<file path="config.mk">
export PLATFORM = ihp-sg13g2
export DESIGN_NAME = bus_slave_responder_flat
export DESIGN_NICKNAME = d
export VERILOG_FILES = /design/src/rtl/bus_pkg.sv /design/src/rtl/bus_if.sv /design/src/rtl/bus_regfile.sv /design/src/rtl/bus_slave_responder.sv /design/src/flat_wrapper.sv
export SDC_FILE = /design/constraint.sdc
export NUM_CORES = 1
export LEC_CHECK = 0
export CAP_MARGIN = 20
export CORE_ASPECT_RATIO = 1.5
export CORE_MARGIN = 20
export CORE_UTILIZATION = 45
export CTS_CLUSTER_SIZE = 8
export DETAILED_ROUTE_END_ITERATION = 8
export DONT_BUFFER_PORTS = 1
export PLACE_DENSITY = 0.71
export SLEW_MARGIN = 20
export SYNTH_ARGS = -nofsm -noshare
export SYNTH_HDL_FRONTEND = slang
export SYNTH_SLANG_ARGS = --single-unit
</file>
<file path="constraint.sdc">
create_clock -name clk -period 3.05 [get_ports clk]
set_input_delay 0.305 -clock clk [delete_from_list [all_inputs] [get_ports clk]]
set_output_delay 0.305 -clock clk [all_outputs]
set_load 0.005 [all_outputs]
</file>
<file path="src/rtl/bus_pkg.sv">
//-----------------------------------------------------------------------------
// bus_pkg
//
// Shared types and defaults for the phased on-chip bus responder.
//   resp_state_t        : responder FSM states (WAIT is only reachable when
//                         the design is built with RESP_WAIT_EN defined)
//   DEF_ADDR_W/DATA_W   : default address / data widths
//   DEF_NUM_REGS        : default number of implemented registers
//   RESP_OK / RESP_ERR  : encodings of the completion error flag
//-----------------------------------------------------------------------------
package bus_pkg;

  localparam int unsigned DEF_ADDR_W   = 4;
  localparam int unsigned DEF_DATA_W   = 8;
  localparam int unsigned DEF_NUM_REGS = 12;

  localparam logic RESP_OK  = 1'b0;
  localparam logic RESP_ERR = 1'b1;

  typedef enum logic [2:0] {
    IDLE       = 3'd0,
    ADDR_PHASE = 3'd1,
    DATA_PHASE = 3'd2,
    WAIT       = 3'd3,
    RESP       = 3'd4
  } resp_state_t;

endpackage : bus_pkg

</file>
<file path="src/rtl/bus_if.sv">
//-----------------------------------------------------------------------------
// bus_if
//
// Handshake and data signals between the arbiter (master side) and a
// responder (slave side) of the phased on-chip bus.
//   valid      : initiator holds high for the whole transaction
//   write      : 1 = write, 0 = read (meaningful in the address phase)
//   addr       : register index (meaningful in the address phase)
//   write_data : write payload (meaningful in the data phase)
//   ready      : one-cycle completion pulse from the responder
//   read_data  : read payload, non-zero only with ready on a good read
//   err        : completion error flag, valid with ready
//   busy       : responder is inside a transaction
//-----------------------------------------------------------------------------
interface bus_if
  import bus_pkg::*;
#(
  parameter int unsigned ADDR_W = DEF_ADDR_W,
  parameter int unsigned DATA_W = DEF_DATA_W
);

  logic              valid;
  logic              write;
  logic [ADDR_W-1:0] addr;
  logic [DATA_W-1:0] write_data;
  logic              ready;
  logic [DATA_W-1:0] read_data;
  logic              err;
  logic              busy;

  modport master (
    output valid, write, addr, write_data,
    input  ready, read_data, err, busy
  );

  modport slave (
    input  valid, write, addr, write_data,
    output ready, read_data, err, busy
  );

endinterface : bus_if

</file>
<file path="src/rtl/bus_regfile.sv">
//-----------------------------------------------------------------------------
// bus_regfile
//
// NUM_REGS x DATA_W register bank behind the bus responder.
//   clk      : clock, writes on rising edge
//   reset    : asynchronous active-low clear of every register
//   we_i     : write enable
//   waddr_i  : write index (indices >= NUM_REGS are ignored)
//   wdata_i  : write data
//   raddr_i  : read index (combinational read port)
//   rdata_o  : read data, 0 for indices >= NUM_REGS
//-----------------------------------------------------------------------------
module bus_regfile
  import bus_pkg::*;
#(
  parameter int unsigned ADDR_W   = DEF_ADDR_W,
  parameter int unsigned DATA_W   = DEF_DATA_W,
  parameter int unsigned NUM_REGS = DEF_NUM_REGS
) (
  input  logic              clk,
  input  logic              reset,
  input  logic              we_i,
  input  logic [ADDR_W-1:0] waddr_i,
  input  logic [DATA_W-1:0] wdata_i,
  input  logic [ADDR_W-1:0] raddr_i,
  output logic [DATA_W-1:0] rdata_o
);

  logic [DATA_W-1:0] regs_q [NUM_REGS];

  // NOTE: this bank is built from flops, not a RAM macro, so it can take the
  // asynchronous clear; a clear loop over a real memory would not map to RAM.
  always_ff @(posedge clk or negedge reset) begin
    if (!reset) begin
      for (int i = 0; i < int'(NUM_REGS); i++) begin
        regs_q[i] <= '0;
      end
    end else if (we_i) begin
      for (int i = 0; i < int'(NUM_REGS); i++) begin
        if (waddr_i == ADDR_W'(i)) begin
          regs_q[i] <= wdata_i;
        end
      end
    end
  end

  // Decoded read mux; unmatched (out-of-range) indices fall through to 0.
  always_comb begin
    rdata_o = '0;
    for (int i = 0; i < int'(NUM_REGS); i++) begin
      if (raddr_i == ADDR_W'(i)) begin
        rdata_o = regs_q[i];
      end
    end
  end

endmodule : bus_regfile

</file>
<file path="src/rtl/bus_slave_responder.sv">
//-----------------------------------------------------------------------------
// bus_slave_responder
//
// Responder end of the phased on-chip bus. A transaction is a request cycle,
// an address phase, a data phase and a one-cycle completion (RESP) carrying
// read data or an error flag. Serviced against a local bus_regfile.
//
// Ports:
//   clk   : clock, all state updates on rising edge
//   reset : asynchronous active-low reset
//   bus   : bus_if.slave (valid/write/addr/write_data in,
//           ready/read_data/err/busy out)
//
// Parameters: ADDR_W, DATA_W, NUM_REGS (addr >= NUM_REGS completes with err),
//             WAIT_CYCLES (present only with RESP_WAIT_EN).
//
// Build option RESP_WAIT_EN: when defined, DATA_PHASE goes through a WAIT
// state of WAIT_CYCLES cycles before RESP. WAIT_CYCLES = 0 behaves as the
// default build. valid is ignored during WAIT (the write has committed).
//-----------------------------------------------------------------------------
module bus_slave_responder
  import bus_pkg::*;
#(
  parameter int unsigned ADDR_W   = DEF_ADDR_W,
  parameter int unsigned DATA_W   = DEF_DATA_W,
  parameter int unsigned NUM_REGS = DEF_NUM_REGS
`ifdef RESP_WAIT_EN
  ,
  parameter int unsigned WAIT_CYCLES = 2
`endif
) (
  input  logic clk,
  input  logic reset,
  bus_if.slave bus
);

  resp_state_t       state_q, state_d;
  logic [ADDR_W-1:0] addr_q, addr_d;
  logic              write_q, write_d;
  logic              range_err_q, range_err_d;

  // Registered completion outputs: no combinational path from the bus inputs.
  logic              ready_q, ready_d;
  logic              err_q, err_d;
  logic [DATA_W-1:0] read_data_q, read_data_d;

  logic              rf_we;
  logic [DATA_W-1:0] rf_rdata;
  logic [DATA_W-1:0] resp_src;

`ifdef RESP_WAIT_EN
  localparam int unsigned CNT_W = (WAIT_CYCLES > 1) ? $clog2(WAIT_CYCLES) : 1;

  logic [CNT_W-1:0]  cnt_q, cnt_d;
  // Read value captured in DATA_PHASE and held through WAIT.
  logic [DATA_W-1:0] hold_q, hold_d;
`endif

  bus_regfile #(
    .ADDR_W   (ADDR_W),
    .DATA_W   (DATA_W),
    .NUM_REGS (NUM_REGS)
  ) u_regfile (
    .clk     (clk),
    .reset   (reset),
    .we_i    (rf_we),
    .waddr_i (addr_q),
    .wdata_i (bus.write_data),
    .raddr_i (addr_q),
    .rdata_o (rf_rdata)
  );

  // NOTE: every signal driven here gets a default first, so no path through
  // the case statement can leave one unassigned and infer a latch.
  always_comb begin
    state_d     = state_q;
    addr_d      = addr_q;
    write_d     = write_q;
    range_err_d = range_err_q;
    ready_d     = 1'b0;
    err_d       = RESP_OK;
    read_data_d = '0;
    rf_we       = 1'b0;
    resp_src    = rf_rdata;
`ifdef RESP_WAIT_EN
    cnt_d       = cnt_q;
    hold_d      = hold_q;
    if (state_q == WAIT) begin
      resp_src = hold_q;
    end
`endif

    unique case (state_q)
      IDLE: begin
        if (bus.valid) begin
          state_d = ADDR_PHASE;
        end
      end

      ADDR_PHASE: begin
        addr_d      = bus.addr;
        write_d     = bus.write;
        range_err_d = (32'(bus.addr) >= NUM_REGS);
        state_d     = bus.valid ? DATA_PHASE : IDLE;
      end

      DATA_PHASE: begin
        if (!bus.valid) begin
          // Abort: leaving before the edge means the write never lands.
          state_d = IDLE;
        end else begin
          rf_we = write_q && !range_err_q;
`ifdef RESP_WAIT_EN
          hold_d = rf_rdata;
          if (WAIT_CYCLES == 0) begin
            state_d = RESP;
          end else begin
            cnt_d   = CNT_W'(WAIT_CYCLES - 1);
            state_d = WAIT;
          end
`else
          state_d = RESP;
`endif
        end
      end

`ifdef RESP_WAIT_EN
      WAIT: begin
        // valid is deliberately not sampled: the transaction is committed.
        if (cnt_q == '0) begin
          state_d = RESP;
        end else begin
          cnt_d = cnt_q - 1'b1;
        end
      end
`endif

      RESP: begin
        state_d = IDLE;
      end

      default: begin
        state_d = IDLE;
      end
    endcase

    // Load the completion registers on the edge that enters RESP, so they
    // are high for exactly the RESP cycle.
    if (state_d == RESP && state_q != RESP) begin
      ready_d     = 1'b1;
      err_d       = range_err_q ? RESP_ERR : RESP_OK;
      read_data_d = (!write_q && !range_err_q) ? resp_src : '0;
    end
  end

  // NOTE: sequential state uses non-blocking assignments so every flop
  // samples the pre-edge value of the others regardless of statement order.
  always_ff @(posedge clk or negedge reset) begin
    if (!reset) begin
      state_q     <= IDLE;
      addr_q      <= '0;
      write_q     <= 1'b0;
      range_err_q <= 1'b0;
      ready_q     <= 1'b0;
      err_q       <= RESP_OK;
      read_data_q <= '0;
    end else begin
      state_q     <= state_d;
      addr_q      <= addr_d;
      write_q     <= write_d;
      range_err_q <= range_err_d;
      ready_q     <= ready_d;
      err_q       <= err_d;
      read_data_q <= read_data_d;
    end
  end

`ifdef RESP_WAIT_EN
  always_ff @(posedge clk or negedge reset) begin
    if (!reset) begin
      cnt_q  <= '0;
      hold_q <= '0;
    end else begin
      cnt_q  <= cnt_d;
      hold_q <= hold_d;
    end
  end
`endif

  assign bus.ready     = ready_q;
  assign bus.err       = err_q;
  assign bus.read_data = read_data_q;
  assign bus.busy      = (state_q != IDLE);

endmodule : bus_slave_responder

</file>
<file path="src/flat_wrapper.sv">
// flat-port wrapper written by rule: the top's interface ports become plain ports
module bus_slave_responder_flat import bus_pkg::*;
#(
  parameter int unsigned ADDR_W   = DEF_ADDR_W,
  parameter int unsigned DATA_W   = DEF_DATA_W,
  parameter int unsigned NUM_REGS = DEF_NUM_REGS

)
  (clk, reset, bus_valid, bus_write, bus_addr, bus_write_data, bus_ready, bus_read_data, bus_err, bus_busy);
  bus_if #(.ADDR_W(ADDR_W), .DATA_W(DATA_W)) bus_i ();
  input  logic clk;
  input  logic reset;
  input wire logic [$bits(bus_i.valid)-1:0] bus_valid;
  input wire logic [$bits(bus_i.write)-1:0] bus_write;
  input wire logic [$bits(bus_i.addr)-1:0] bus_addr;
  input wire logic [$bits(bus_i.write_data)-1:0] bus_write_data;
  output wire logic [$bits(bus_i.ready)-1:0] bus_ready;
  output wire logic [$bits(bus_i.read_data)-1:0] bus_read_data;
  output wire logic [$bits(bus_i.err)-1:0] bus_err;
  output wire logic [$bits(bus_i.busy)-1:0] bus_busy;
  assign bus_i.valid = bus_valid;
  assign bus_i.write = bus_write;
  assign bus_i.addr = bus_addr;
  assign bus_i.write_data = bus_write_data;
  assign bus_ready = bus_i.ready;
  assign bus_read_data = bus_i.read_data;
  assign bus_err = bus_i.err;
  assign bus_busy = bus_i.busy;
  bus_slave_responder #(.ADDR_W(ADDR_W), .DATA_W(DATA_W), .NUM_REGS(NUM_REGS)) u_core (.clk(clk), .reset(reset), .bus(bus_i));
endmodule
</file>
==> run summary, run 1 <==
num rows = 47
WL/cell = 38.9 um
switching power = 910 uW
IO Count = 27
fin crit share = 52.2%
reg-to-reg endpoint = u_core.u_regfile.regs_q[34]
Worst Hold End = u_core.state_q[1]
max-slew violation total from the final report = 0
via count = 3593
routed wl Metal3 = 7.18 mm
Post-Route WL = 18.4 mm
Root Buffer = buf_8
data arrival time of the critical path = 1.84 ns
sequential fraction of the synthesis area = 56.9%
fin crit period = 1.59 ns
Hold WS = 0.0433 ns
clock buffer depth = 3
Fill cells = 1112
CTS clk-pin slew, worst paths = 0.02 ns
CP cell instances = buf_1, buf_1, nand2_2, nor2_2, mux2_1
share of cells above drive strength 1 = 15.2%
Synth Instances = 427
Fin Setup TNS = 0 ns
slack of the critical path = 1.46 ns
die area = 35500 um^2
Flop pwr share = 46.7%
clock power share = 44.6%
TritonCTS Buffers = 49
Clock Latency Late Sink = 0.37 ns
Die X = 161 um
reg-to-reg setup timing slack = 1.46 ns
final setup fails = 0
GPL Wtd Cong = 0.470
first-pass GRT wire length = 27.9 mm
failing checks = max-fanout violations
DPL Wire Length = 12.2 mm
core area = 21300 um^2
Metal4 WL = 1.11 mm
ant diodes = 0
Routed Metal2 length = 10.1 mm
post-cts hold buffer count = 0
post-synthesis register bit count = 114
IO buf count = 0
Setup Crit Path Kind = flop to flop
CP dominant cell by count = buf_1
Post-CTS Setup Inserts = 0
Max-Cap Viols = 0
gr ovfl total = 0
Commonest cells post-synth = mux2_1, dfrbpq_1, a22oi_1, a21oi_1, nand3_1
Internal = 3.97 mW
Reg2Reg Depth = 5
post-CTS sizing = 0
Final Hold Fails = 0
worst setup path start = u_core.addr_q[0]
status = complete, but fails checks
FMAX = 628 MHz
Synth Flop Type = dfrbpq_1
Net Count, Synth = 443
nets = 478
Ys Warns = 1
global-route usage over all layers = 7.25%
Combinational Power Share = 8.6%
Area Growth Syn to Fin = 12.2%
Initial DRT Pass Iterations = 5
Tap Cells = 0
syn_area_per_cell = 23.0 um^2
DRT antenna net count = 0
Initial DRC Count = 264
Die Y = 221 um
unrepaired setup endpoints after global routing = false
Hold Crit Depth = 2
Initial Util = 46.1%
leakage = 728 nW
H-tree levels = 5
slowest stage delay, CP = 0.34 ns
DRC Markers = 0
CP max-delay cell = nor2_2
post-DR vias/cell = 7.58
initial antenna violation count = 0
P per Cell Area = 443 nW/um^2
sw frac = 18.6%
max-fanout violation count = 1
CP required = 3.30 ns
setup slack at placement = 1.49 ns
reg2reg start = u_core.addr_q[0]
CTS tree = built
crit path max fanout = 8
launching element type of the critical path = flop
CP Capture Type = flop
Num Clock Sinks = 114
area leader, netlist = dfrbpq_1
Hold Path Origin = bus_valid
Peak VDD IR = 0.00744 V
largest net degree at the start of global routing = 115
main area contributors after synthesis = dfrbpq_1, mux2_1, buf_8
Worst Tran Pin Value = 0.772 ns
synthesized cell area = 9820 um^2
Yosys top cell area share = 56.9%
Hold WC Path Type = input port to flop
Clock Skews = 0.00824 ns
post-synth cell types = 30
vias in the first global route = 3703
count leader, synth = mux2_1
Max-slew headroom = 69.2%
## cells by family after synthesis
group           count (synthesis)  share of synthesized area [%]
flops                         114                           56.9
simple gates                   99                           9.48
buf+inv                        40                           5.62
compound gates                 57                           5.98
mux                           117                           22.0
## critical path, delay by kind of cell (launching register included)
family | cells | cell delay [ns]
buf+inv | 2 | 0.47
mux | 1 | 0.24
simple gates | 2 | 0.50
flops | 1 | 0.25
## how the worst max path moves through the flow
stage	cells after the start	slack (ns)	endpoint
2_1_floorplan	6	1.95	u_core.u_regfile.regs_q[64]
3_3_place_gp	5	1.52	u_core.u_regfile.regs_q[38]
3_5_place_dp	5	1.49	u_core.u_regfile.regs_q[38]
4_1_cts	5	1.44	u_core.u_regfile.regs_q[34]
5_1_grt	5	1.35	u_core.u_regfile.regs_q[34]
6_report	5	1.46	u_core.u_regfile.regs_q[34]
## final cells by class
cell class / count / area (um^2) / area share, %
Clock buffer: 49 / 1500 / 13.7
Clock inverter: 14 / 76.2 / 0.692
Inverter: 5 / 27.2 / 0.247
Multi-Input combinational cell: 273 / 3680 / 33.4
Sequential cell: 114 / 5580 / 50.7
Timing Repair Buffer: 19 / 142 / 1.28
## per-layer routing
metal   global-route usage (%)  part of all wire, %
Metal4                   0.335                  6.0
Metal2                    20.3                   55
Metal3                    9.73                   39
Metal5                       0                 0.16
## registers in the layout (all words and copies together), names as in the netlist
signal                   cells
u_core.u_regfile.regs_q     96
u_core.bus.read_data         8
u_core.addr_q                4
u_core.state_q               2
u_core.bus.err               1
u_core.bus.ready             1
u_core.range_err_q           1
u_core.write_q               1
## metrics by stage
step | cells | total power, mW | cell area [um^2] | utilization (%)
2_1_floorplan | 427 | 2.62 | 9820 | -
3_3_place_gp | 411 | 2.70 | 9430 | 44.3
3_5_place_dp | 411 | 2.71 | 9430 | 44.3
4_1_cts | 474 | 4.88 | 11000 | 51.7
5_1_grt | 474 | 5.01 | 11000 | 51.7
6_report | 474 | 4.88 | 11000 | 51.7
## cell usage in the layout (no fill, tap or decap), types with 5 or more instances in the layout
cell type	synthesis	layout
nor2_2	13	13
and2_1	11	11
mux2_1	115	115
nand3_1	14	14
buf_8	12	33
dfrbpq_1	114	114
nand2_1	13	13
nor2_1	11	11
nand4_1	5	5
buf_16	0	16
o21ai_1	13	13
a22oi_1	21	21
inv_1	5	19
a21oi_1	16	16
buf_1	9	17
nor2b_1	9	9
## power by group through the flow
stage               Sequential, mW  Clock [mW]  Combinational (mW)
floorplan                     2.27           0               0.360
global placement              2.29           0               0.410
detailed placement            2.29           0               0.417
CTS                           2.28        2.19               0.419
global route                  2.29        2.27               0.452
finish                        2.28        2.18               0.422
No activity file was read; power rests on OpenSTA's default activity.
==> run 2: changes to the inputs <==
==> constraint.sdc (replaced) <==
create_clock -name clk -period 1.6 [get_ports clk]
set_input_delay 0.16 -clock clk [delete_from_list [all_inputs] [get_ports clk]]
set_output_delay 0.16 -clock clk [all_outputs]
set_load 0.005 [all_outputs]
==> run summary, run 2 (same netlist as run 1, synthesis figures left out) <==
status = complete, but fails checks
failing checks = negative hold slack, max-fanout violations
Initial DRT Pass Iterations = 5
final setup fails = 0
global-route usage over all layers = 7.40%
Final Power = 9.39 mW
Reg2Reg Depth = 5
data arrival time of the critical path = 1.66 ns
FMAX = 703 MHz
post-layout util = 54.6%
Final Hold Fails = 71
WL/cell = 37.1 um
num rows = 47
vias in the first global route = 3857
reg-to-reg setup timing slack = 0.18 ns
Die Y = 221 um
Top reg by flops = u_core.u_regfile.regs_q
Hold WC Path Type = input port to async pin
Max-slew headroom = 83.8%
DPL Wire Length = 12.5 mm
ant diodes = 0
P per Cell Area = 806 nW/um^2
IO buf count = 0
IO Count = 27
slack of the critical path = 0.177 ns
Worst Tran Pin Value = 0.405 ns
setup slack at placement = 0.133 ns
launching element type of the critical path = flop
Tap Cells = 0
Initial Util = 46.1%
max reg flops = 96
initial antenna violation count = 0
DRT antenna net count = 0
Final Instance Area = 11600 um^2
GPL Wtd Cong = 0.471
crit path max fanout = 8
fin crit period = 1.42 ns
nets = 529
Die X = 161 um
TritonCTS Buffers = 49
Post-DP Area = 9580 um^2
gr ovfl total = 0
share of cells above drive strength 1 = 15.0%
Hold WS = -0.0763 ns
via count = 3841
dpl cells = 425
commonest non-fill, non-tap cell in the layout = mux2_1
CP Capture Type = flop
clock buffer depth = 3
Clock Skews = 0.00851 ns
CTS tree = built
DRC Markers = 0
fin crit share = 88.9%
Initial DRC Count = 287
first-pass GRT wire length = 28.8 mm
unrepaired setup endpoints after global routing = false
Clock Latency Late Sink = 0.37 ns
Setup Crit Path Kind = flop to flop
CTS clk-pin slew, worst paths = 0.02 ns
Layout Cells excl Fill = 525
H-tree levels = 5
Peak VDD IR = 0.0114 V
reg2reg start = u_core.write_q
Num Clock Sinks = 114
post-DR vias/cell = 7.32
die area = 35500 um^2
Fill cells = 1076
CP required = 1.84 ns
Max-Cap Viols = 0
most frequent cells in the layout = mux2_1, dfrbpq_1, buf_1
Area Growth Syn to Fin = 18.6%
core area = 21300 um^2
largest net degree at the start of global routing = 115
Fin Setup TNS = 0 ns
Root Buffer = buf_8
max-fanout violation count = 2
Post-Route WL = 19.5 mm
reg-to-reg endpoint = u_core.u_regfile.regs_q[44]
leakage = 702 nW
max-slew violation total from the final report = 0
[run 2: how the worst max path moves through the flow]
stage                                start                           to  depth (start not counted)
after floorplan           u_core.bus.ready  u_core.u_regfile.regs_q[64]                          7
after global placement    u_core.bus.ready  u_core.u_regfile.regs_q[76]                          5
after detailed placement  u_core.bus.ready  u_core.u_regfile.regs_q[75]                          5
after CTS                 u_core.bus.ready  u_core.u_regfile.regs_q[75]                          5
after global routing        u_core.write_q  u_core.u_regfile.regs_q[44]                          5
final                       u_core.write_q  u_core.u_regfile.regs_q[44]                          5
[run 2: critical path: stages, from the launching register on]
cell	delay [ns]
dfrbpq_1	0.19
nor2b_2	0.17
nand4_1	0.20
or2_2	0.20
nor2_2	0.29
mux2_1	0.24
[run 2: timing repair]
item                                    CTS  global route
setup buffers                             0             2
hold endpoints to repair                160            34
hold buffers                             15             4
resized for setup                         0             0
endpoints found under the setup margin    0             5
[run 2: routing by layer]
metal   vias to the layer above  share of wire (%)  GRT usage [%]  wire length, um
Metal2                     1834                 54           21.1            10500
Metal4                        0                7.1          0.387             1390
Metal1                     1818                  -              -                -
Metal3                      189                 39           9.62             7630
Metal5                        -                  0              0                0
[run 2: area by class of cell]
type                    count  area (um^2)  share of cell area, %
repair buffers             70          773                   6.64
clock inverters            14         76.2                  0.654
multi-input cells         273         3680                   31.6
inverters                   5         27.2                  0.234
flip-flops and latches    114         5580                   48.0
clock buffers              49         1500                   12.9
[run 2: report_power, final]
| part | switching, mW | total [mW] | internal (mW) |
|---|---|---|---|
| Combinational | 0.485 | 0.886 | 0.401 |
| Sequential | 0.129 | 4.36 | 4.23 |
| Clock | 1.16 | 4.15 | 2.98 |
| Total | 1.78 | 9.39 | 7.61 |
==> run 3: changes to the inputs <==
--- a/config.mk
+++ b/config.mk
@@ -5,6 +5,7 @@
 export SDC_FILE = /design/constraint.sdc
 export NUM_CORES = 1
 export LEC_CHECK = 0
+export ABC_AREA = 1
 export CAP_MARGIN = 20
 export CORE_ASPECT_RATIO = 1.5
 export CORE_MARGIN = 20
@@ -13,6 +14,7 @@
 export DETAILED_ROUTE_END_ITERATION = 8
 export DONT_BUFFER_PORTS = 1
 export PLACE_DENSITY = 0.71
+export RECOVER_POWER = 100
 export SLEW_MARGIN = 20
 export SYNTH_ARGS = -nofsm -noshare
 export SYNTH_HDL_FRONTEND = slang
==> run summary, run 3 <==
share of cells above drive strength 1 = 12.1%
global-route usage over all layers = 8.51%
syn_area_per_cell = 14.8 um^2
slowest stage delay, CP = 0.25 ns
Yosys top cell area share = 53.0%
worst setup path start = u_core.bus.ready
Clock Skews = 0.0131 ns
Max-Cap Viols = 0
final setup fails = 0
commonest non-fill, non-tap cell in the layout = nand2_1
IO Count = 27
Final Power = 9.20 mW
routed wl Metal3 = 9.24 mm
Net Count, Synth = 730
Synth Flop Type = dfrbpq_1
Synth Instances = 714
IO buf count = 0
Final Hold Fails = 71
WL/cell = 29.7 um
max-fanout violation count = 1
Metal4 WL = 1.87 mm
Num Clock Sinks = 114
Die Y = 227 um
Routed Metal2 length = 13.2 mm
unrepaired setup endpoints after global routing = false
initial antenna violation count = 0
Clock Latency Late Sink = 0.37 ns
num rows = 48
first-pass GRT wire length = 35.0 mm
Setup Crit Path Kind = flop to flop
count leader, synth = nand2_1
CP dominant cell by count = nand2_2
fin crit share = 90.4%
leakage = 730 nW
Top reg by flops = u_core.u_regfile.regs_q
post-DR vias/cell = 6.45
Ys Warns = 1
max-slew violation total from the final report = 0
die area = 37500 um^2
Fin Setup TNS = 0 ns
gr ovfl total = 0
clock buffer depth = 3
TritonCTS Buffers = 49
FMAX = 691 MHz
nets = 825
CP cell instances = inv_4, nand2_2, nor4_2, buf_2, nand3_1, buf_1, inv_8, nand2_1, nand2_2
data arrival time of the critical path = 1.69 ns
Root Buffer = buf_8
via count = 5294
Fill cells = 1192
main area contributors after synthesis = dfrbpq_1, nand2_1, nand3_1
Commonest cells post-synth = nand2_1, dfrbpq_1, nand3_1, nor2_1, nand2_2
H-tree levels = 5
sequential fraction of the synthesis area = 53.0%
post-synth cell types = 20
DRC Markers = 0
Initial DRT Pass Iterations = 4
DRT antenna net count = 0
Layout Cells excl Fill = 821
Post-Route WL = 24.4 mm
Initial Util = 46.6%
max reg flops = 96
launching element type of the critical path = flop
Initial DRC Count = 444
P per Cell Area = 741 nW/um^2
Die X = 165 um
CP max-delay cell = nor4_2
area leader, netlist = dfrbpq_1
vias in the first global route = 4961
failing checks = negative hold slack, max-fanout violations
post-layout util = 54.8%
CTS tree = built
Max-slew headroom = 85.4%
CP Capture Type = flop
Worst Tran Pin Value = 0.367 ns
post-synthesis register bit count = 114
GPL Wtd Cong = 0.492
most frequent cells in the layout = nand2_1, dfrbpq_1, nand3_1
Peak VDD IR = 0.0254 V
status = complete, but fails checks
CTS clk-pin slew, worst paths = 0.02 ns
crit path max fanout = 8
ant diodes = 0
Hold WS = -0.0809 ns
dpl cells = 718
core area = 22600 um^2
Hold WC Path Type = input port to async pin
CP required = 1.84 ns
DPL Wire Length = 15.8 mm
Area Growth Syn to Fin = 17.7%
largest net degree at the start of global routing = 76
reg2reg start = u_core.bus.ready
fin crit period = 1.45 ns
Tap Cells = 0
synthesized cell area = 10500 um^2
==> run 3: changes by cell type in the layout (fill, tap and decap cells not counted), moves of 9 or more <==
| cell | change |
|---|---|
| a21oi_1 | -16 |
| a22oi_1 | -21 |
| and2_1 | -9 |
| buf_1 | +14 |
| inv_1 | +10 |
| mux2_1 | -115 |
| nand2_1 | +343 |
| nand2_2 | +19 |
| nand3_1 | +62 |
| nor2_1 | +28 |
==> run 3: final timing paths <==
path | to | slack, ns | depth (start not counted)
worst min register to register | u_core.u_regfile.regs_q[50] | 0.29 | 2
min in group clk | u_core.write_q | 0.29 | 3
worst max-delay path | u_core.u_regfile.regs_q[3] | 0.15 | 9
worst max register to register | u_core.u_regfile.regs_q[3] | 0.15 | 9
max in group asynchronous | u_core.u_regfile.regs_q[4] | 0.82 | 3
worst min-delay path | u_core.u_regfile.regs_q[11] | -0.08 | 0
==> run 3: per-stage QoR <==
stage | cell area (um^2) | worst slack, ns
after detailed placement | 10500 | 0.181
after global placement | 10500 | 0.211
final | 12400 | 0.153
after floorplan | 10500 | 0.575
after global routing | 12400 | 0.00979
after CTS | 12300 | 0.166
==> run 3: routing by layer <==
layer | global-route usage (%) | vias to the layer above | part of all wire (%)
Metal1 | - | 2520 | -
Metal2 | 23.8 | 2523 | 54
Metal3 | 11.2 | 247 | 38
Metal4 | 0.309 | 4 | 7.7
Metal5 | 0 | - | 0.057
==> run 3: logic make-up after synthesis <==
kind of cell	Yosys count	share of synthesized area, %
and+or+nand+nor	529	40.2
DFF	114	53.0
buffers and inverters	62	6.11
AOI/OAI and AO/OA	9	0.774
==> run 3: critical path: cells and delay by family, from the launching register on <==
kind | cells | cell delay (ns)
buffers and inverters | 4 | 0.56
DFF | 1 | 0.22
and+or+nand+nor | 5 | 0.56
==> run 3: what timing repair did <==
item | in CTS | in global routing
hold endpoints to repair | 143 | 1
hold buffers | 16 | 2
gates resized for setup | 0 | 0
setup buffers | 0 | 0
==> run 3: final cells by class <==
cell class	instances	area, um^2	area share (%)
sequential	114	5580	45.0
multi-input combinational	538	4260	34.3
clock buffer	49	1500	12.1
timing repair buffer	82	815	6.56
inverter	24	172	1.39
clock inverter	14	76.2	0.614
==> run 3: report_power, final <==
group	switching, mW	internal (mW)
combinational	0.486	0.259
sequential	0.111	4.18
clock	1.18	2.98
